[config.mk]
export PLATFORM = ihp-sg13g2
export DESIGN_NAME = vga_rx_monitor_flat
export DESIGN_NICKNAME = d
export VERILOG_FILES = /design/src/rtl/vga_rx_monitor_if.sv /design/src/rtl/vga_rx_monitor.sv /design/src/flat_wrapper.sv
export SDC_FILE = /design/constraint.sdc
export NUM_CORES = 1
export LEC_CHECK = 0
export ABC_AREA = 1
export BUFFER_PORTS_ARGS = -buffer_cell sg13g2_buf_2
export CAP_MARGIN = 40
export CORE_ASPECT_RATIO = 2
export CORE_MARGIN = 20
export CORE_UTILIZATION = 45
export CTS_BUF_LIST = sg13g2_buf_16
export CTS_CLUSTER_SIZE = 6
export DETAILED_ROUTE_END_ITERATION = 6
export PLACE_DENSITY = 0.69
export SKIP_CTS_REPAIR_TIMING = 1
export SLEW_MARGIN = 30
export SYNTH_ARGS = -nofsm -noshare
export SYNTH_HDL_FRONTEND = slang
export SYNTH_SLANG_ARGS = --single-unit
[constraint.sdc]
create_clock -name clk -period 3.7 [get_ports clk]
set_input_delay 0.37 -clock clk [delete_from_list [all_inputs] [get_ports clk]]
set_output_delay 0.37 -clock clk [all_outputs]
set_load 0.02 [all_outputs]
[src/rtl/vga_rx_monitor_if.sv]
// VGA link bundle: sync pulses plus 12-bit RGB as driven off-chip.
// The source side uses the master modport, the receive monitor the slave modport.
`timescale 1ns/1ps
interface vga_rx_monitor_if;
  logic        vga_hs;
  logic        vga_vs;
  logic [11:0] vga_rgb;

  modport master (output vga_hs, output vga_vs, output vga_rgb);
  modport slave  (input  vga_hs, input  vga_vs, input  vga_rgb);
endinterface

[src/rtl/vga_rx_monitor.sv]
// vga_rx_monitor: receive end of the looped-back VGA link. Recovers the beam
// position from HS/VS, checks line/frame timing, locks onto a clean raster and
// produces a 16-bit additive checksum of every complete locked frame.
// Optional feature: define VGA_RX_BLANK_CHECK_EN to treat non-zero RGB outside
// the active area as a timing error while checking or locked.
`timescale 1ns/1ps
module vga_rx_monitor #(
  parameter int H_ACTIVE = 1024,
  parameter int H_SYNC   = 136,
  parameter int H_BP     = 160,
  parameter int H_TOTAL  = 1344,
  parameter int V_ACTIVE = 768,
  parameter int V_SYNC   = 6,
  parameter int V_BP     = 29,
  parameter int V_TOTAL  = 806,
  parameter int SYNC_LOW = 1
) (
  input  logic          clk,
  input  logic          rst,
  vga_rx_monitor_if.slave vga,
  output logic [10:0]   rx_x,
  output logic [9:0]    rx_y,
  output logic [11:0]   rx_rgb,
  output logic          rx_valid,
  output logic          locked,
  output logic          frame_done,
  output logic [15:0]   frame_checksum,
  output logic [7:0]    error_count
);

  // Raw level of a deasserted sync line; also the reset value of the sync pipeline
  // so that leaving reset never looks like a sync edge.
  localparam logic        IDLE_LVL = (SYNC_LOW != 0);
  localparam logic [10:0] H_LO     = 11'(H_SYNC + H_BP);
  localparam logic [10:0] H_HI     = 11'(H_SYNC + H_BP + H_ACTIVE);
  localparam logic [9:0]  V_LO     = 10'(V_SYNC + V_BP);
  localparam logic [9:0]  V_HI     = 10'(V_SYNC + V_BP + V_ACTIVE);
  localparam logic [11:0] H_TOT    = 12'(H_TOTAL);
  localparam logic [10:0] V_TOT    = 11'(V_TOTAL);

  typedef enum logic [1:0] {SEARCH = 2'd0, CHECK = 2'd1, LOCKED = 2'd2} state_t;

  state_t      state, state_next;
  logic        hs_s1, vs_s1, hs_s2, vs_s2;
  logic [11:0] rgb_s1;
  logic [10:0] h_cnt, h_pos;
  logic [9:0]  v_cnt, v_pos;
  logic        hs_seen;
  logic [15:0] acc;
  logic        hs_start, vs_start;
  logic        line_err, frame_err, sat_err, blank_err, any_err;
  logic        in_active, pix_valid;

  // Stage 1 captures the link; stage 2 keeps the previous sync levels for edge detection.
  always_ff @(posedge clk or posedge rst) begin
    if (rst) begin
      hs_s1  <= IDLE_LVL;
      vs_s1  <= IDLE_LVL;
      hs_s2  <= IDLE_LVL;
      vs_s2  <= IDLE_LVL;
      rgb_s1 <= '0;
    end else begin
      hs_s1  <= vga.vga_hs;
      vs_s1  <= vga.vga_vs;
      hs_s2  <= hs_s1;
      vs_s2  <= vs_s1;
      rgb_s1 <= vga.vga_rgb;
    end
  end

  // Sync edges, beam position of the stage-1 pixel, error classification and next state.
  always_comb begin
    hs_start = (hs_s1 ^ IDLE_LVL) & ~(hs_s2 ^ IDLE_LVL);
    vs_start = (vs_s1 ^ IDLE_LVL) & ~(vs_s2 ^ IDLE_LVL);

    // Counters saturate rather than wrap so a dead link shows up as a stuck maximum.
    if (hs_start)              h_pos = '0;
    else if (h_cnt == 11'h7FF) h_pos = h_cnt;
    else                       h_pos = h_cnt + 11'd1;

    if (vs_start)              v_pos = '0;
    else if (!hs_start)        v_pos = v_cnt;
    else if (v_cnt == 10'h3FF) v_pos = v_cnt;
    else                       v_pos = v_cnt + 10'd1;

    // h_cnt still holds the last column of the previous line, so +1 is its length.
    line_err  = hs_start && hs_seen && (({1'b0, h_cnt} + 12'd1) != H_TOT);
    // A VS edge must coincide with an HS edge, which closes the last line of the frame.
    frame_err = vs_start && (!hs_start || (({1'b0, v_cnt} + 11'd1) != V_TOT));
    sat_err   = (h_pos == 11'h7FF) || (v_pos == 10'h3FF);
    in_active = (h_pos >= H_LO) && (h_pos < H_HI) && (v_pos >= V_LO) && (v_pos < V_HI);
`ifdef VGA_RX_BLANK_CHECK_EN
    blank_err = !in_active && (rgb_s1 != 12'h000);
`else
    blank_err = 1'b0;
`endif
    any_err = (state != SEARCH) && (line_err || frame_err || sat_err || blank_err);

    state_next = state;
    if (any_err) begin
      state_next = SEARCH;
    end else if (vs_start) begin
      case (state)
        SEARCH:  state_next = CHECK;
        CHECK:   state_next = LOCKED;
        default: state_next = state;
      endcase
    end
    pix_valid = (state_next == LOCKED) && in_active;
  end

  // Beam counters, lock FSM, error counter, checksum and registered pixel outputs.
  always_ff @(posedge clk or posedge rst) begin
    if (rst) begin
      state          <= SEARCH;
      h_cnt          <= '0;
      v_cnt          <= '0;
      hs_seen        <= 1'b0;
      acc            <= '0;
      rx_x           <= '0;
      rx_y           <= '0;
      rx_rgb         <= '0;
      rx_valid       <= 1'b0;
      locked         <= 1'b0;
      frame_done     <= 1'b0;
      frame_checksum <= '0;
      error_count    <= '0;
    end else begin
      state  <= state_next;
      locked <= (state_next == LOCKED);
      h_cnt  <= h_pos;
      v_cnt  <= v_pos;

      // The first HS after losing lock closes a line of unknown length, so it is not judged.
      if (any_err)       hs_seen <= 1'b0;
      else if (hs_start) hs_seen <= 1'b1;

      if (any_err && (error_count != 8'hFF)) error_count <= error_count + 8'd1;

      frame_done <= 1'b0;
      if (!any_err && vs_start && (state == SEARCH)) begin
        acc <= '0;
      end else if (!any_err && vs_start && (state == LOCKED)) begin
        frame_checksum <= acc;
        frame_done     <= 1'b1;
        acc            <= '0;
      end else if (pix_valid) begin
        acc <= acc + {4'b0000, rgb_s1};
      end

      rx_valid <= pix_valid;
      if (pix_valid) begin
        rx_x   <= h_pos - H_LO;
        rx_y   <= v_pos - V_LO;
        rx_rgb <= rgb_s1;
      end
    end
  end

endmodule
[src/flat_wrapper.sv]
// flat-port wrapper written by rule: the top's interface ports become plain ports
module vga_rx_monitor_flat 
#(
  parameter int H_ACTIVE = 1024,
  parameter int H_SYNC   = 136,
  parameter int H_BP     = 160,
  parameter int H_TOTAL  = 1344,
  parameter int V_ACTIVE = 768,
  parameter int V_SYNC   = 6,
  parameter int V_BP     = 29,
  parameter int V_TOTAL  = 806,
  parameter int SYNC_LOW = 1
)
  (clk, rst, rx_x, rx_y, rx_rgb, rx_valid, locked, frame_done, frame_checksum, error_count, vga_vga_hs, vga_vga_vs, vga_vga_rgb);
  vga_rx_monitor_if vga_i ();
  input  logic clk;
  input  logic rst;
  output logic [10:0] rx_x;
  output logic [9:0] rx_y;
  output logic [11:0] rx_rgb;
  output logic rx_valid;
  output logic locked;
  output logic frame_done;
  output logic [15:0] frame_checksum;
  output logic [7:0] error_count;
  input wire logic [$bits(vga_i.vga_hs)-1:0] vga_vga_hs;
  input wire logic [$bits(vga_i.vga_vs)-1:0] vga_vga_vs;
  input wire logic [$bits(vga_i.vga_rgb)-1:0] vga_vga_rgb;
  assign vga_i.vga_hs = vga_vga_hs;
  assign vga_i.vga_vs = vga_vga_vs;
  assign vga_i.vga_rgb = vga_vga_rgb;
  vga_rx_monitor #(.H_ACTIVE(H_ACTIVE), .H_SYNC(H_SYNC), .H_BP(H_BP), .H_TOTAL(H_TOTAL), .V_ACTIVE(V_ACTIVE), .V_SYNC(V_SYNC), .V_BP(V_BP), .V_TOTAL(V_TOTAL), .SYNC_LOW(SYNC_LOW)) u_core (.clk(clk), .rst(rst), .vga(vga_i), .rx_x(rx_x), .rx_y(rx_y), .rx_rgb(rx_rgb), .rx_valid(rx_valid), .locked(locked), .frame_done(frame_done), .frame_checksum(frame_checksum), .error_count(error_count));
endmodule
Word level (Yosys, flattened, before mapping)
Cells that the tools add are included.
- register bits: 116
- input port bits: 16
- output and inout bits: 60
- word-level logic and storage cells: 83
- $add $sub $neg: 8
- order comparisons: 4
- eq/ne operators: 10
- multiplexer cells: 15
- bitwise gates (word level): 5
- reductions and logical operators: 23
- operator list (kind ; count):
    two-way mux 16 bit ; 3
    two-way mux 10 bit ; 3
    equality test 11 bit, second input constant ; 2
    two-way mux 11 bit ; 2
    equality test 10 bit, second input constant ; 2
    adder 16 x 12 -> 16 bit ; 1
    adder 11 x 1 -> 12 bit, second input constant ; 1
    logical AND 1 bit ; 12
    != test 12 x 11 -> 1 bit, second input constant ; 1
    adder 10 x 1 -> 11 bit, second input constant ; 1
    adder 11 x 1 -> 11 bit, second input constant ; 1
    greater-or-equal comparator 11 x 9 -> 1 bit, second input constant ; 1
    less-than comparator 11 bit, second input constant ; 1
    != test 11 x 10 -> 1 bit, second input constant ; 1
    subtractor 11 x 9 -> 11 bit, second input constant ; 1
    adder 10 x 1 -> 10 bit, second input constant ; 1
    greater-or-equal comparator 10 x 6 -> 1 bit, second input constant ; 1
    less-than comparator 10 bit, second input constant ; 1
    subtractor 10 x 6 -> 10 bit, second input constant ; 1
    adder 8 x 1 -> 8 bit, second input constant ; 1
    != test 8 bit, second input constant ; 1
    equality test 2 bit, second input constant ; 2
    logical OR 1 bit ; 4
    two-way mux 1 bit ; 4
    10 further kinds ; 16

Longest topological paths before layout
Gate-level depths: netlist of the first run.
- depth in word-level cells: 14
- gate-level depth with buffers: 22
- depth with buffers taken out: 20

Worst setup path after synthesis of the first run
OpenSTA, ideal clock, no wires.
- path kind: flip-flop to flip-flop
- start: register u_core.v_cnt[1]
- end: register u_core.acc[5]
- data arrival time: 1.814 ns
- path slack: 1.769 ns
- cell stages (with the launch flop): 22
- period minus slack after synthesis: 1.931 ns
- cell sequence: dfrbpq_1 > nand3_1 > nor2_2 > nand3_1 > nor3_2 > nand3_1 > nand2_1 > nand2_2 > nand2_2 > nor2_2 > nand2_2 > nand2_2 > nand3_1 > buf_4 > nor3_1 > nor2_2 > nand2_2 > buf_16 > inv_8 > buf_8 > nand2_2 > nand2_1
- RTL lines (what ; RTL line ; RTL):
    start, declared ; vga_rx_monitor.sv:47 ; logic [9:0] v_cnt, v_pos;
    start signal, assigned ; vga_rx_monitor.sv:132 ; v_cnt <= v_pos;
    adder 10 x 1 -> 10 bit / equality test 10 bit (equally long branches) ; vga_rx_monitor.sv:84, vga_rx_monitor.sv:83 ;
    two-way mux 10 bit ; vga_rx_monitor.sv:83 ; else if (v_cnt == 10'h3FF) v_pos = v_cnt;
    two-way mux 10 bit ; vga_rx_monitor.sv:82 ; else if (!hs_start) v_pos = v_cnt;
    two-way mux 10 bit ; vga_rx_monitor.sv:81 ; if (vs_start) v_pos = '0;
    equality test 10 bit ; vga_rx_monitor.sv:90 ; sat_err = (h_pos == 11'h7FF) || (v_pos == 10'h3FF);
    logical OR 1 bit ; vga_rx_monitor.sv:90 ;
    logical OR 1 bit ; vga_rx_monitor.sv:97 ; any_err = (state != SEARCH) && (line_err || frame_err || sat_err || blank_err);
    logical AND 1 bit ; vga_rx_monitor.sv:97 ;
    two-way mux 2 bit ; vga_rx_monitor.sv:100 ; if (any_err) begin
    equality test 2 bit ; vga_rx_monitor.sv:109 ; pix_valid = (state_next == LOCKED) && in_active;
    logical AND 1 bit * ; vga_rx_monitor.sv:109 ;
    via u_core.pix_valid ; vga_rx_monitor.sv:52 ; logic in_active, pix_valid;
    nonzero test 3 bit (no source line) * ; n/a ;
    end signal, assigned ; vga_rx_monitor.sv:148 ; acc <= acc + {4'b0000, rgb_s1};
    end, declared ; vga_rx_monitor.sv:49 ; logic [15:0] acc;
Mark *: on every way through the listed nets, which the timed path passes. The rest lies on a longest branch.
A chain may end at the register's enable or synchronous reset.

Worst setup path after layout of the first run
- start: register u_core.h_cnt[0]
- end: register u_core.rx_rgb[2]
- longest elaborated chain between the ends: 10
- ends and longest elaborated chain (what ; RTL line ; RTL):
    start, declared ; vga_rx_monitor.sv:46 ; logic [10:0] h_cnt, h_pos;
    start signal, assigned ; vga_rx_monitor.sv:131 ; h_cnt <= h_pos;
    parallel branches: the longest is 9 deep, another holds adder 11 x 1 -> 11 bit ; n/a ;
    logical AND 1 bit * ; vga_rx_monitor.sv:109 ;
    end signal, assigned ; vga_rx_monitor.sv:155 ; rx_rgb <= rgb_s1;
    end, declared ; vga_rx_monitor.sv:23 ; output logic [11:0] rx_rgb,
Mark *: on every way between the ends.

==> flow_metrics.env, run 1 <==
export IMPL_pwr_share_seq_pct=39.9
export IMPL_hold_ws_ns=0.1730
export IMPL_grt_start_max_net_pins=17
export IMPL_yosysWarnings=1
export IMPL_peakVddDrop_mv=4.975
export IMPL_p_per_area_nw_per_um2=360.8
export IMPL_holdPathEnd="u_core.rgb_s1[8]$_DFF_PP0_"
export IMPL_synth_nets=644
export IMPL_hp_start="vga_vga_rgb[8]"
export IMPL_synthCells=628
export IMPL_synth_area_sq_um=10360
export IMPL_path_common_cell="nand2_1"
export IMPL_cts_root_buf="buf_16"
export IMPL_cp_data_required_time_ns=3.84
export IMPL_gr_total_overflow=0
export IMPL_critPathTopFamily="simple AND/OR/NAND/NOR gates"
export IMPL_gp_congestion=0.5279
export IMPL_drc_errors=0
export IMPL_period_needed_ns=2.843
export IMPL_antennaDiodeCount=0
export IMPL_avgSynthCellArea_sq_um=16.50
export IMPL_worstSetupStartpointType="flip-flop"
export IMPL_nFillCells=1163
export IMPL_drtPass1Iterations=4
export IMPL_layout_commonest_cell="nand2_1"
export IMPL_cap_violations=0
export IMPL_drv_fanout=1
export IMPL_start_util_pct=45.72
export IMPL_swShare_pct=18.29
export IMPL_layout_common_cells="nand2_1, dfrbpq_1, inv_1, buf_2, buf_16"
export IMPL_multi_input_area_sq_um=3859
export IMPL_clock_skew_ns=0.009360
export IMPL_grt_pass1_vias=4568
export IMPL_cts_buffer_depth=3
export IMPL_hpwlAfterDp_um=14600
export IMPL_ys_types=31
export IMPL_worst_pin_slew_ns=0.2867
export IMPL_outcome="finished with violations"
export IMPL_initialDrtViolationCount=277
export IMPL_pin_count=76
export IMPL_clkLatencyLatePin_ns=0.28
export IMPL_slew_violations=0
export IMPL_dp_cells=728
export IMPL_synthToLayoutAreaGrowth_pct=28.14
export IMPL_p_comb_share_pct=7.2
export IMPL_dp_slack_ns=0.9538
export IMPL_cts_htree_levels=5
export IMPL_worstReg2RegStart="u_core.h_cnt[0]$_DFF_PP0_"
export IMPL_p_int_uw=3913
export IMPL_power_total_uw=4790
export IMPL_hold_depth=1
export IMPL_seqCellArea_sq_um=5683
export IMPL_leakagePower_uw=0.6967
export IMPL_wl_metal2_um=11750
export IMPL_cts_made_buffers=49
export IMPL_routed_via_density=5.785
export IMPL_rr_worst_depth=22
export IMPL_fin_crit_sh_pct=76.83
export IMPL_track_usage_pct=7.300
export IMPL_highest_layer="Metal4"
export IMPL_fin_setup_tns_ns=0
export IMPL_path_buf_inv=4
export IMPL_dieArea_sq_um=37500
export IMPL_worstPathCellList="nand2_2, nor3_2, nand4_1, nor3_2, nand3_1, buf_1, nand2_1, nand2_1, nand2_1, nand2_2, nand3_1, nand2_2, nand2_1, nand2_1, nand2_1, nor2b_1, nand2_2, buf_1, buf_1, buf_1, nand2_1, o21ai_1"
export IMPL_antenna_found_initial=0
export IMPL_min_path_type="in2reg"
export IMPL_cts_sinks=116
export IMPL_ys_seq_area_share_pct=54.85
export IMPL_relSlewSlack_pct=88.57
export IMPL_cp_slowest_stage_delay_ns=0.25
export IMPL_num_vias=4564
export IMPL_antenna_left=0
export IMPL_tap_cells=0
export IMPL_final_cells=789
export IMPL_wl_per_cell_um=24.82
export IMPL_fmax_mhz=351.8
export IMPL_end_kind="flip-flop"
export IMPL_die_h_um=254.6
export IMPL_net_switching_power_uw=876.0
export IMPL_rrSetupSlack_ns=0.86
export IMPL_cts_tree="done"
export IMPL_r2r_end="u_core.rx_rgb[2]$_DFFE_PP0P_"
export IMPL_cp_arrival_ns=2.98
export IMPL_core_area_sq_um=22660
export IMPL_std_cell_rows=56
export IMPL_setup_slack_ns=0.8574
export IMPL_rsz0062_at_grt="false"
export IMPL_ys_ff_latch=116
export IMPL_dieWidth_um=147.3
export IMPL_violations="max-fanout violations"
export IMPL_pwr_share_clk_pct=52.9
export IMPL_dr_wl_metal3_um=7159
export IMPL_finalSetupViolations=0
export IMPL_grt_pass1_wl_um=30760
export IMPL_wirelength_um=19590
export IMPL_path_clk_slew_ns=0.02
export IMPL_wl_metal4_um=680
export IMPL_crit_path_top_delay_cell="nand4_1"
export IMPL_hold_viol_final=0
export IMPL_cp_max_fo=8
export IMPL_path_class="reg2reg"
export IMPL_port_buffers=75
export IMPL_drive_above_1_share_pct=21.55
export IMPL_nNetsFinal=795
cell usage after synthesis:
cell	instances	area, sq um
and2_1	1	9.072
nor3_2	5	81.65
nand2_2	26	283.0
nand3b_1	1	12.70
buf_16	1	45.36
nor3_1	5	45.36
dfrbpq_1	116	5683
inv_8	1	18.14
buf_2	1	9.072
nor4_1	2	21.77
a21oi_2	4	58.06
nor2_2	7	76.20
nand2b_1	8	72.58
o21ai_1	43	390.1
nor2b_1	11	99.79
inv_2	2	14.52
inv_1	76	413.7
a21o_1	1	12.70
nand2_1	148	1074
xnor2_1	28	406.4
nor2_1	35	254.0
nor2b_2	1	12.70
buf_4	2	29.03
buf_8	11	259.5
mux2_1	7	127.0
buf_1	4	29.03
a22oi_1	3	32.55
a21oi_1	28	254.0
nand3_1	33	299.4
nand4_1	3	32.66
xor2_1	14	203.2
logic make-up after synthesis:
group	after synthesis	synth area share (%)
multiplexers	7	1.226
AND/OR/NAND/NOR	286	22.92
AO/OA/AOI/OAI	79	7.214
XOR/XNOR	42	5.884
flip-flops	116	54.85
buffers and inverters	98	7.899
worst max path at each step:
stage	startpoint	end	slack, ns	cells after the start
4_1_cts	u_core.h_cnt[0]$_DFF_PP0_	u_core.rx_rgb[2]$_DFFE_PP0P_	0.87	22
3_5_place_dp	u_core.h_cnt[0]$_DFF_PP0_	u_core.rx_rgb[2]$_DFFE_PP0P_	0.95	22
5_1_grt	u_core.h_cnt[0]$_DFF_PP0_	u_core.rx_rgb[2]$_DFFE_PP0P_	0.57	22
2_1_floorplan	rst	u_core.acc[0]$_DFFE_PP0P_	1.13	1
6_report	u_core.h_cnt[0]$_DFF_PP0_	u_core.rx_rgb[2]$_DFFE_PP0P_	0.86	22
3_3_place_gp	u_core.h_cnt[0]$_DFF_PP0_	u_core.rx_rgb[3]$_DFFE_PP0P_	1.10	22
sequential cells by signal, indices dropped and copies added, names as in the netlist:
| name | count |
|---|---|
| u_core.rx_valid | 1 |
| u_core.vs_s2 | 1 |
| u_core.hs_s1 | 1 |
| u_core.state | 2 |
| u_core.frame_done | 1 |
| u_core.vs_s1 | 1 |
| u_core.rx_x | 11 |
| u_core.rx_rgb | 12 |
| u_core.hs_seen | 1 |
| u_core.v_cnt | 10 |
| u_core.h_cnt | 11 |
| u_core.rx_y | 10 |
| u_core.hs_s2 | 1 |
| u_core.acc | 16 |
| u_core.locked | 1 |
| u_core.error_count | 8 |
| u_core.rgb_s1 | 12 |
| u_core.frame_checksum | 16 |
power by group through the flow:
stage                     Sequential [uW]  Combinational, uW  Clock [uW]
final                                1910                347        2530
after global routing                 1920                384        2620
after CTS                            1910                350        2540
after detailed placement             1920                346           0
after global placement               1910                336           0
after floorplan                      1960                191           0
layer usage:
metal | GRT usage [%] | vias up
Metal1 | - | 2383
Metal2 | 20.90 | 2075
Metal3 | 9.290 | 106
Metal4 | 0.4525 | 0
Metal5 | 0 | -
area by class of cell:
cell class              instances  area share (%)
clock buffers                  49           16.74
clock inverters                12          0.4920
inverters                      79           3.362
multi-input cells             414           29.07
flip-flops and latches        116           42.80
repair buffers                119           7.530
worst reg2reg max path, stage by stage (launching register included):
cell and delay [ns]:
dfrbpq_1 0.22, nand2_2 0.07, nor3_2 0.10, nand4_1 0.25
nor3_2 0.20, nand3_1 0.24, buf_1 0.21, nand2_1 0.06
nand2_1 0.05, nand2_1 0.10, nand2_2 0.08, nand3_1 0.07
nand2_2 0.09, nand2_1 0.06, nand2_1 0.05, nand2_1 0.04
nor2b_1 0.04, nand2_2 0.08, buf_1 0.23, buf_1 0.16
buf_1 0.17, nand2_1 0.08, o21ai_1 0.05
metrics by stage:
stage / util (%) / area [sq um]
floorplan: - / 10360
global placement: 48.49 / 10990
detailed placement: 48.49 / 10990
CTS: 58.59 / 13280
global route: 58.59 / 13280
finish: 58.59 / 13280
Note: power is estimated with default switching activity, not from simulation.
==> inputs of run 2 (changes only) <==
Settings changed: PLACE_DENSITY 0.69 to 0.72.
Clock period 3.7 ns to 2.31 ns, I/O delays scaled along.
==> run 2 against run 1 <==
Compared with the run above:
- the flow still finishes with violations (max-fanout violations)
- hold slack got worse by 0.13 ns
- clock skew rose by 0.0025 ns
- wire length rose by 4.9%
- critical path depth fell by 1
- critical path type unchanged
- die area did not move
- cell area rose by 4.4%
- first-iteration DRC count fell by 7.9%
==> flow_metrics.env, run 2 (synthesized netlist as in run 1, its figures left out) <==
export IMPL_hold_viol_final=0
export IMPL_worst_pin_slew_ns=0.2467
export IMPL_cp_data_required_time_ns=2.46
export IMPL_routed_via_density=5.793
export IMPL_cp_max_fo=5
export IMPL_fmax_mhz=439.1
export IMPL_rrSetupSlack_ns=0.03
export IMPL_die_h_um=254.6
export IMPL_cts_made_buffers=49
export IMPL_antennaDiodeCount=0
export IMPL_cp_arrival_ns=2.43
export IMPL_finalSetupViolations=0
export IMPL_rsz0062_at_grt="true"
export IMPL_cts_htree_levels=5
export IMPL_cts_root_buf="buf_16"
export IMPL_pin_count=76
export IMPL_hpwlAfterDp_um=15010
export IMPL_wl_metal2_um=12240
export IMPL_synthToLayoutAreaGrowth_pct=33.80
export IMPL_holdPathEnd="u_core.rgb_s1[0]$_DFF_PP0_"
export IMPL_dieArea_sq_um=37500
export IMPL_rr_worst_depth=21
export IMPL_slew_violations=0
export IMPL_drv_fanout=1
export IMPL_grt_pass1_wl_um=31120
export IMPL_std_cell_rows=56
export IMPL_violations="max-fanout violations"
export IMPL_nNetsFinal=838
export IMPL_track_usage_pct=7.439
export IMPL_dr_wl_metal3_um=7262
export IMPL_dieWidth_um=147.3
export IMPL_cts_sinks=116
export IMPL_start_util_pct=45.72
export IMPL_hp_start="vga_vga_rgb[0]"
export IMPL_dpl_cell_area_sq_um=11170
export IMPL_wl_per_cell_um=24.69
export IMPL_path_clk_slew_ns=0.02
export IMPL_port_buffers=75
export IMPL_leakagePower_uw=0.6745
export IMPL_fin_setup_tns_ns=0
export IMPL_worstSetupStartpointType="flip-flop"
export IMPL_antenna_left=0
export IMPL_r2r_end="u_core.rx_x[8]$_DFFE_PP0P_"
export IMPL_gr_total_overflow=0
export IMPL_fin_crit_sh_pct=98.58
export IMPL_setup_slack_ns=0.03272
export IMPL_drtPass1Iterations=5
export IMPL_cap_violations=0
export IMPL_path_class="reg2reg"
export IMPL_cts_tree="done"
export IMPL_core_area_sq_um=22660
export IMPL_hold_depth=1
export IMPL_worstReg2RegStart="u_core.h_cnt[0]$_DFF_PP0_"
export IMPL_grt_start_max_net_pins=17
export IMPL_path_common_cell="buf_1"
export IMPL_clkLatencyLatePin_ns=0.29
export IMPL_peakVddDrop_mv=10.72
export IMPL_num_vias=4820
export IMPL_clock_skew_ns=0.01187
export IMPL_drive_above_1_share_pct=25.96
export IMPL_tap_cells=0
export IMPL_postLayoutCellArea_sq_um=13860
export IMPL_gp_congestion=0.5194
export IMPL_antenna_found_initial=0
export IMPL_drc_errors=0
export IMPL_cp_slowest_stage_delay_ns=0.20
export IMPL_wirelength_um=20540
export IMPL_cts_buffer_depth=3
export IMPL_period_needed_ns=2.277
export IMPL_p_per_area_nw_per_um2=556.5
export IMPL_layout_commonest_cell="nand2_1"
export IMPL_top_regs="u_core.acc (16), u_core.frame_checksum (16)"
export IMPL_dp_slack_ns=-0.02906
export IMPL_wl_metal4_um=1034
export IMPL_outcome="finished with violations"
export IMPL_grt_pass1_vias=4531
export IMPL_crit_path_top_delay_cell="dfrbpq_2"
export IMPL_end_kind="flip-flop"
export IMPL_layout_common_cells="nand2_1, dfrbpq_1, inv_1, buf_2, buf_1"
export IMPL_worstPathCellList="nand2_2, nor3_2, nand4_1, nor3_2, nand3_1, buf_4, nand2_1, nand2_1, nand2_2, nand2_2, nand3_1, buf_1, buf_1, buf_1, buf_1, buf_1, buf_1, buf_1, buf_1, xnor2_1, o21ai_1"
export IMPL_nFillCells=1124
export IMPL_relSlewSlack_pct=90.16
export IMPL_initialDrtViolationCount=255
export IMPL_min_path_type="in2reg"
## run 2: metal layers
metal	global-route usage, %	vias to the layer above	part of all wire (%)
Metal1	-	2483	-
Metal2	21.58	2173	60
Metal3	9.450	164	35
Metal4	0.1957	0	5.0
Metal5	0	-	0
## run 2: cell type report
cell class | count | area, sq um | area share [%]
repair buffers | 162 | 1511 | 10.90
flip-flops and latches | 116 | 5690 | 41.05
multi-input cells | 414 | 3925 | 28.31
inverters | 79 | 448.2 | 3.233
clock buffers | 49 | 2223 | 16.03
clock inverters | 12 | 65.32 | 0.4712
## run 2: critical path, delay by kind of cell (launching register included)
family,cells,cell delay (ns)
compound gates,1,0.09
buf+inv,9,0.73
xor+xnor,1,0.07
flops,1,0.20
simple gates,10,1.06
## run 2: worst max-delay path by stage
stage / from / to / slack, ns
finish: u_core.h_cnt[0]$_DFF_PP0_ / u_core.rx_x[8]$_DFFE_PP0P_ / 0.03
global route: u_core.h_cnt[0]$_DFF_PP0_ / u_core.rx_x[8]$_DFFE_PP0P_ / -0.11
CTS: u_core.h_cnt[0]$_DFF_PP0_ / u_core.acc[5]$_DFFE_PP0P_ / -0.05
detailed placement: u_core.h_cnt[0]$_DFF_PP0_ / u_core.acc[2]$_DFFE_PP0P_ / -0.03
global placement: u_core.h_cnt[0]$_DFF_PP0_ / u_core.rx_y[7]$_DFFE_PP0P_ / 0.04
floorplan: u_core.v_cnt[1]$_DFF_PP0_ / u_core.acc[5]$_DFFE_PP0P_ / 0.38
## run 2: metrics by stage
step	util, %	std cells	hold slack, ns	total power (uW)
6_report	61.18	832	0.03929	7715
4_1_cts	59.40	798	0.008387	7711
3_5_place_dp	49.30	737	0.1999	3649
5_1_grt	61.18	832	0.004650	7920
3_3_place_gp	49.30	737	0.1997	3625
2_1_floorplan	-	628	0.1911	3436
## run 2: where the power goes
group / total (uW) / switching, uW / internal (uW)
Combinational: 608 / 370 / 237
Clock: 4040 / 963 / 3080
Sequential: 3060 / 83.1 / 2980
==> inputs of run 3 (changes only) <==
--- a/config.mk
+++ b/config.mk
@@ -11,3 +11,3 @@
 export CORE_ASPECT_RATIO = 2
-export CORE_MARGIN = 20
+export CORE_MARGIN = 24
 export CORE_UTILIZATION = 45
==> constraint.sdc (replaced) <==
create_clock -name clk -period 2.31 [get_ports clk]
set_input_delay 0.462 -clock clk [delete_from_list [all_inputs] [get_ports clk]]
set_output_delay 0.462 -clock clk [all_outputs]
set_load 0.02 [all_outputs]
==> run 3 against run 2 <==
Compared with the run above:
- the run ends with max-fanout violations, negative setup slack unresolved
- flip-flop and latch count is the same
- sequential share of layout area shrank 0.36 points
- count of clock-buffer cells in the layout is the same
- via count is 1.6% higher
- register-to-register slack got worse by 0.06 ns
- sequential power is essentially flat
- fmax is 2.7% lower
- total power up 0.40%
- largest power group unchanged
==> flow_metrics.env, run 3 (synthesized netlist as in run 1, its figures left out) <==
export IMPL_outcome="finished with violations"
export IMPL_violations="max-fanout violations, negative setup slack"
export IMPL_drc_errors=0
export IMPL_antennaDiodeCount=0
export IMPL_synthToLayoutAreaGrowth_pct=34.94
export IMPL_dr_wl_metal3_um=7347
export IMPL_path_buf_inv=7
export IMPL_top_regs="u_core.acc (16), u_core.frame_checksum (16)"
export IMPL_fin_crit_sh_pct=101.3
export IMPL_worstPathCellList="nand3_1, buf_1, buf_1, buf_1, buf_1, xnor2_1, inv_1, nand4_1, nor3_2, nand2b_1, nand2_1, nor2_2, nand2_2, nor3_2, nor2b_2, nand2_2, buf_8, buf_16, o21ai_1"
export IMPL_wl_metal2_um=12610
export IMPL_min_path_type="reg2reg"
export IMPL_pin_count=76
export IMPL_worstReg2RegStart="u_core.v_cnt[0]$_DFF_PP0_"
export IMPL_nNetsFinal=844
export IMPL_die_h_um=262.6
export IMPL_fmax_mhz=427.4
export IMPL_start_util_pct=45.72
export IMPL_cp_data_required_time_ns=2.44
export IMPL_dieArea_sq_um=40780
export IMPL_drv_fanout=1
export IMPL_layout_common_cells="nand2_1, dfrbpq_1, inv_1, buf_2, buf_1"
export IMPL_gr_total_overflow=0
export IMPL_end_kind="flip-flop"
export IMPL_path_common_cell="buf_1"
export IMPL_relSlewSlack_pct=87.25
export IMPL_worstSetupStartpointType="flip-flop"
export IMPL_grt_start_max_net_pins=17
export IMPL_leakagePower_uw=0.6644
export IMPL_hold_ws_ns=0.2077
export IMPL_path_clk_slew_ns=0.02
export IMPL_std_cell_rows=56
export IMPL_cts_tree="done"
export IMPL_clock_skew_ns=0.01176
export IMPL_hold_viol_final=0
export IMPL_layout_commonest_cell="nand2_1"
export IMPL_finalSetupViolations=12
export IMPL_slew_violations=0
export IMPL_cp_slowest_stage_delay_ns=0.19
export IMPL_rsz0062_at_grt="true"
export IMPL_setup_slack_ns=-0.02978
export IMPL_hp_start="u_core.hs_s1$_DFF_PP1_"
export IMPL_drive_above_1_share_pct=25.18
export IMPL_core_area_sq_um=22660
export IMPL_initialDrtViolationCount=307
export IMPL_num_vias=4895
export IMPL_worst_pin_slew_ns=0.3198
export IMPL_dieWidth_um=155.3
export IMPL_cp_arrival_ns=2.47
export IMPL_fin_setup_tns_ns=-0.1379
export IMPL_worstSetupStartpoint="u_core.v_cnt[0]$_DFF_PP0_"
export IMPL_cts_buffer_depth=3
export IMPL_drtPass1Iterations=5
export IMPL_nFillCells=1120
export IMPL_clkLatencyLatePin_ns=0.29
export IMPL_cts_htree_levels=5
export IMPL_wl_per_cell_um=25.64
export IMPL_cts_root_buf="buf_16"
export IMPL_period_needed_ns=2.340
export IMPL_cts_sinks=116
export IMPL_hpwlAfterDp_um=15300
export IMPL_path_class="reg2reg"
export IMPL_tap_cells=0
export IMPL_routed_via_density=5.841
export IMPL_antenna_found_initial=0
export IMPL_peakVddDrop_mv=7.341
export IMPL_wirelength_um=21490
export IMPL_antenna_left=0
export IMPL_gp_congestion=0.5313
export IMPL_cp_max_fo=8
export IMPL_grt_pass1_vias=4710
export IMPL_wl_metal4_um=1528
export IMPL_critPathTopFamily="simple AND/OR/NAND/NOR gates"
export IMPL_grt_pass1_wl_um=32080
export IMPL_port_buffers=75
export IMPL_track_usage_pct=7.030
export IMPL_cts_made_buffers=49
export IMPL_cap_violations=0
export IMPL_crit_path_top_delay_cell="dfrbpq_1"
export IMPL_p_per_area_nw_per_um2=554.0
-- run 3: changes by cell type in the layout (fill, tap and decap cells not counted), sizes merged --
| cell | change |
|---|---|
| buf | +6 |
-- run 3: power breakdown --
group          switching, uW  total [uW]  internal, uW
Sequential              85.1        3060          2980
Clock                    979        4060          3080
Combinational            379         622           243
Total                   1440        7750          6300
-- run 3: area by class of cell --
type / instances / area (sq um) / share of cell area [%]
sequential: 116 / 5688 / 40.69
multi-input combinational: 414 / 3925 / 28.07
clock buffer: 49 / 2223 / 15.90
timing repair buffer: 168 / 1631 / 11.67
inverter: 79 / 448.2 / 3.206
clock inverter: 12 / 65.32 / 0.4672
-- run 3: worst paths after layout --
check                                                             end  slack, ns  cells after the start
worst max-delay path                       u_core.rx_x[0]$_DFFE_PP0P_      -0.03                     19
worst min-delay path                           u_core.hs_s2$_DFF_PP1_       0.21                      0
worst max register to register             u_core.rx_x[0]$_DFFE_PP0P_      -0.03                     19
worst min register to register                 u_core.hs_s2$_DFF_PP1_       0.21                      0
max in group asynchronous                  u_core.rx_x[9]$_DFFE_PP0P_       1.24                      5
min in group asynchronous       u_core.frame_checksum[12]$_DFFE_PP0P_       0.42                      2
-- run 3: metrics by stage --
| stage | std cells | worst slack (ns) | utilization [%] | cell area [sq um] | total power (uW) |
|---|---|---|---|---|---|
| 2_1_floorplan | 628 | 0.3795 | - | 10360 | 3436 |
| 3_3_place_gp | 740 | 0.02355 | 49.38 | 11190 | 3616 |
| 3_5_place_dp | 740 | -0.02869 | 49.38 | 11190 | 3647 |
| 4_1_cts | 801 | -0.05748 | 59.47 | 13480 | 7719 |
| 5_1_grt | 838 | -0.2227 | 61.70 | 13980 | 7956 |
| 6_report | 838 | -0.02978 | 61.70 | 13980 | 7745 |
-- run 3: routing by layer --
metal / share of wire [%] / GRT usage, % / vias up
Metal5: 0 / 0 / -
Metal2: 59 / 20.13 / 2216
Metal3: 34 / 8.824 / 192
Metal4: 7.1 / 0.4655 / 0
Metal1: - / - / 2487
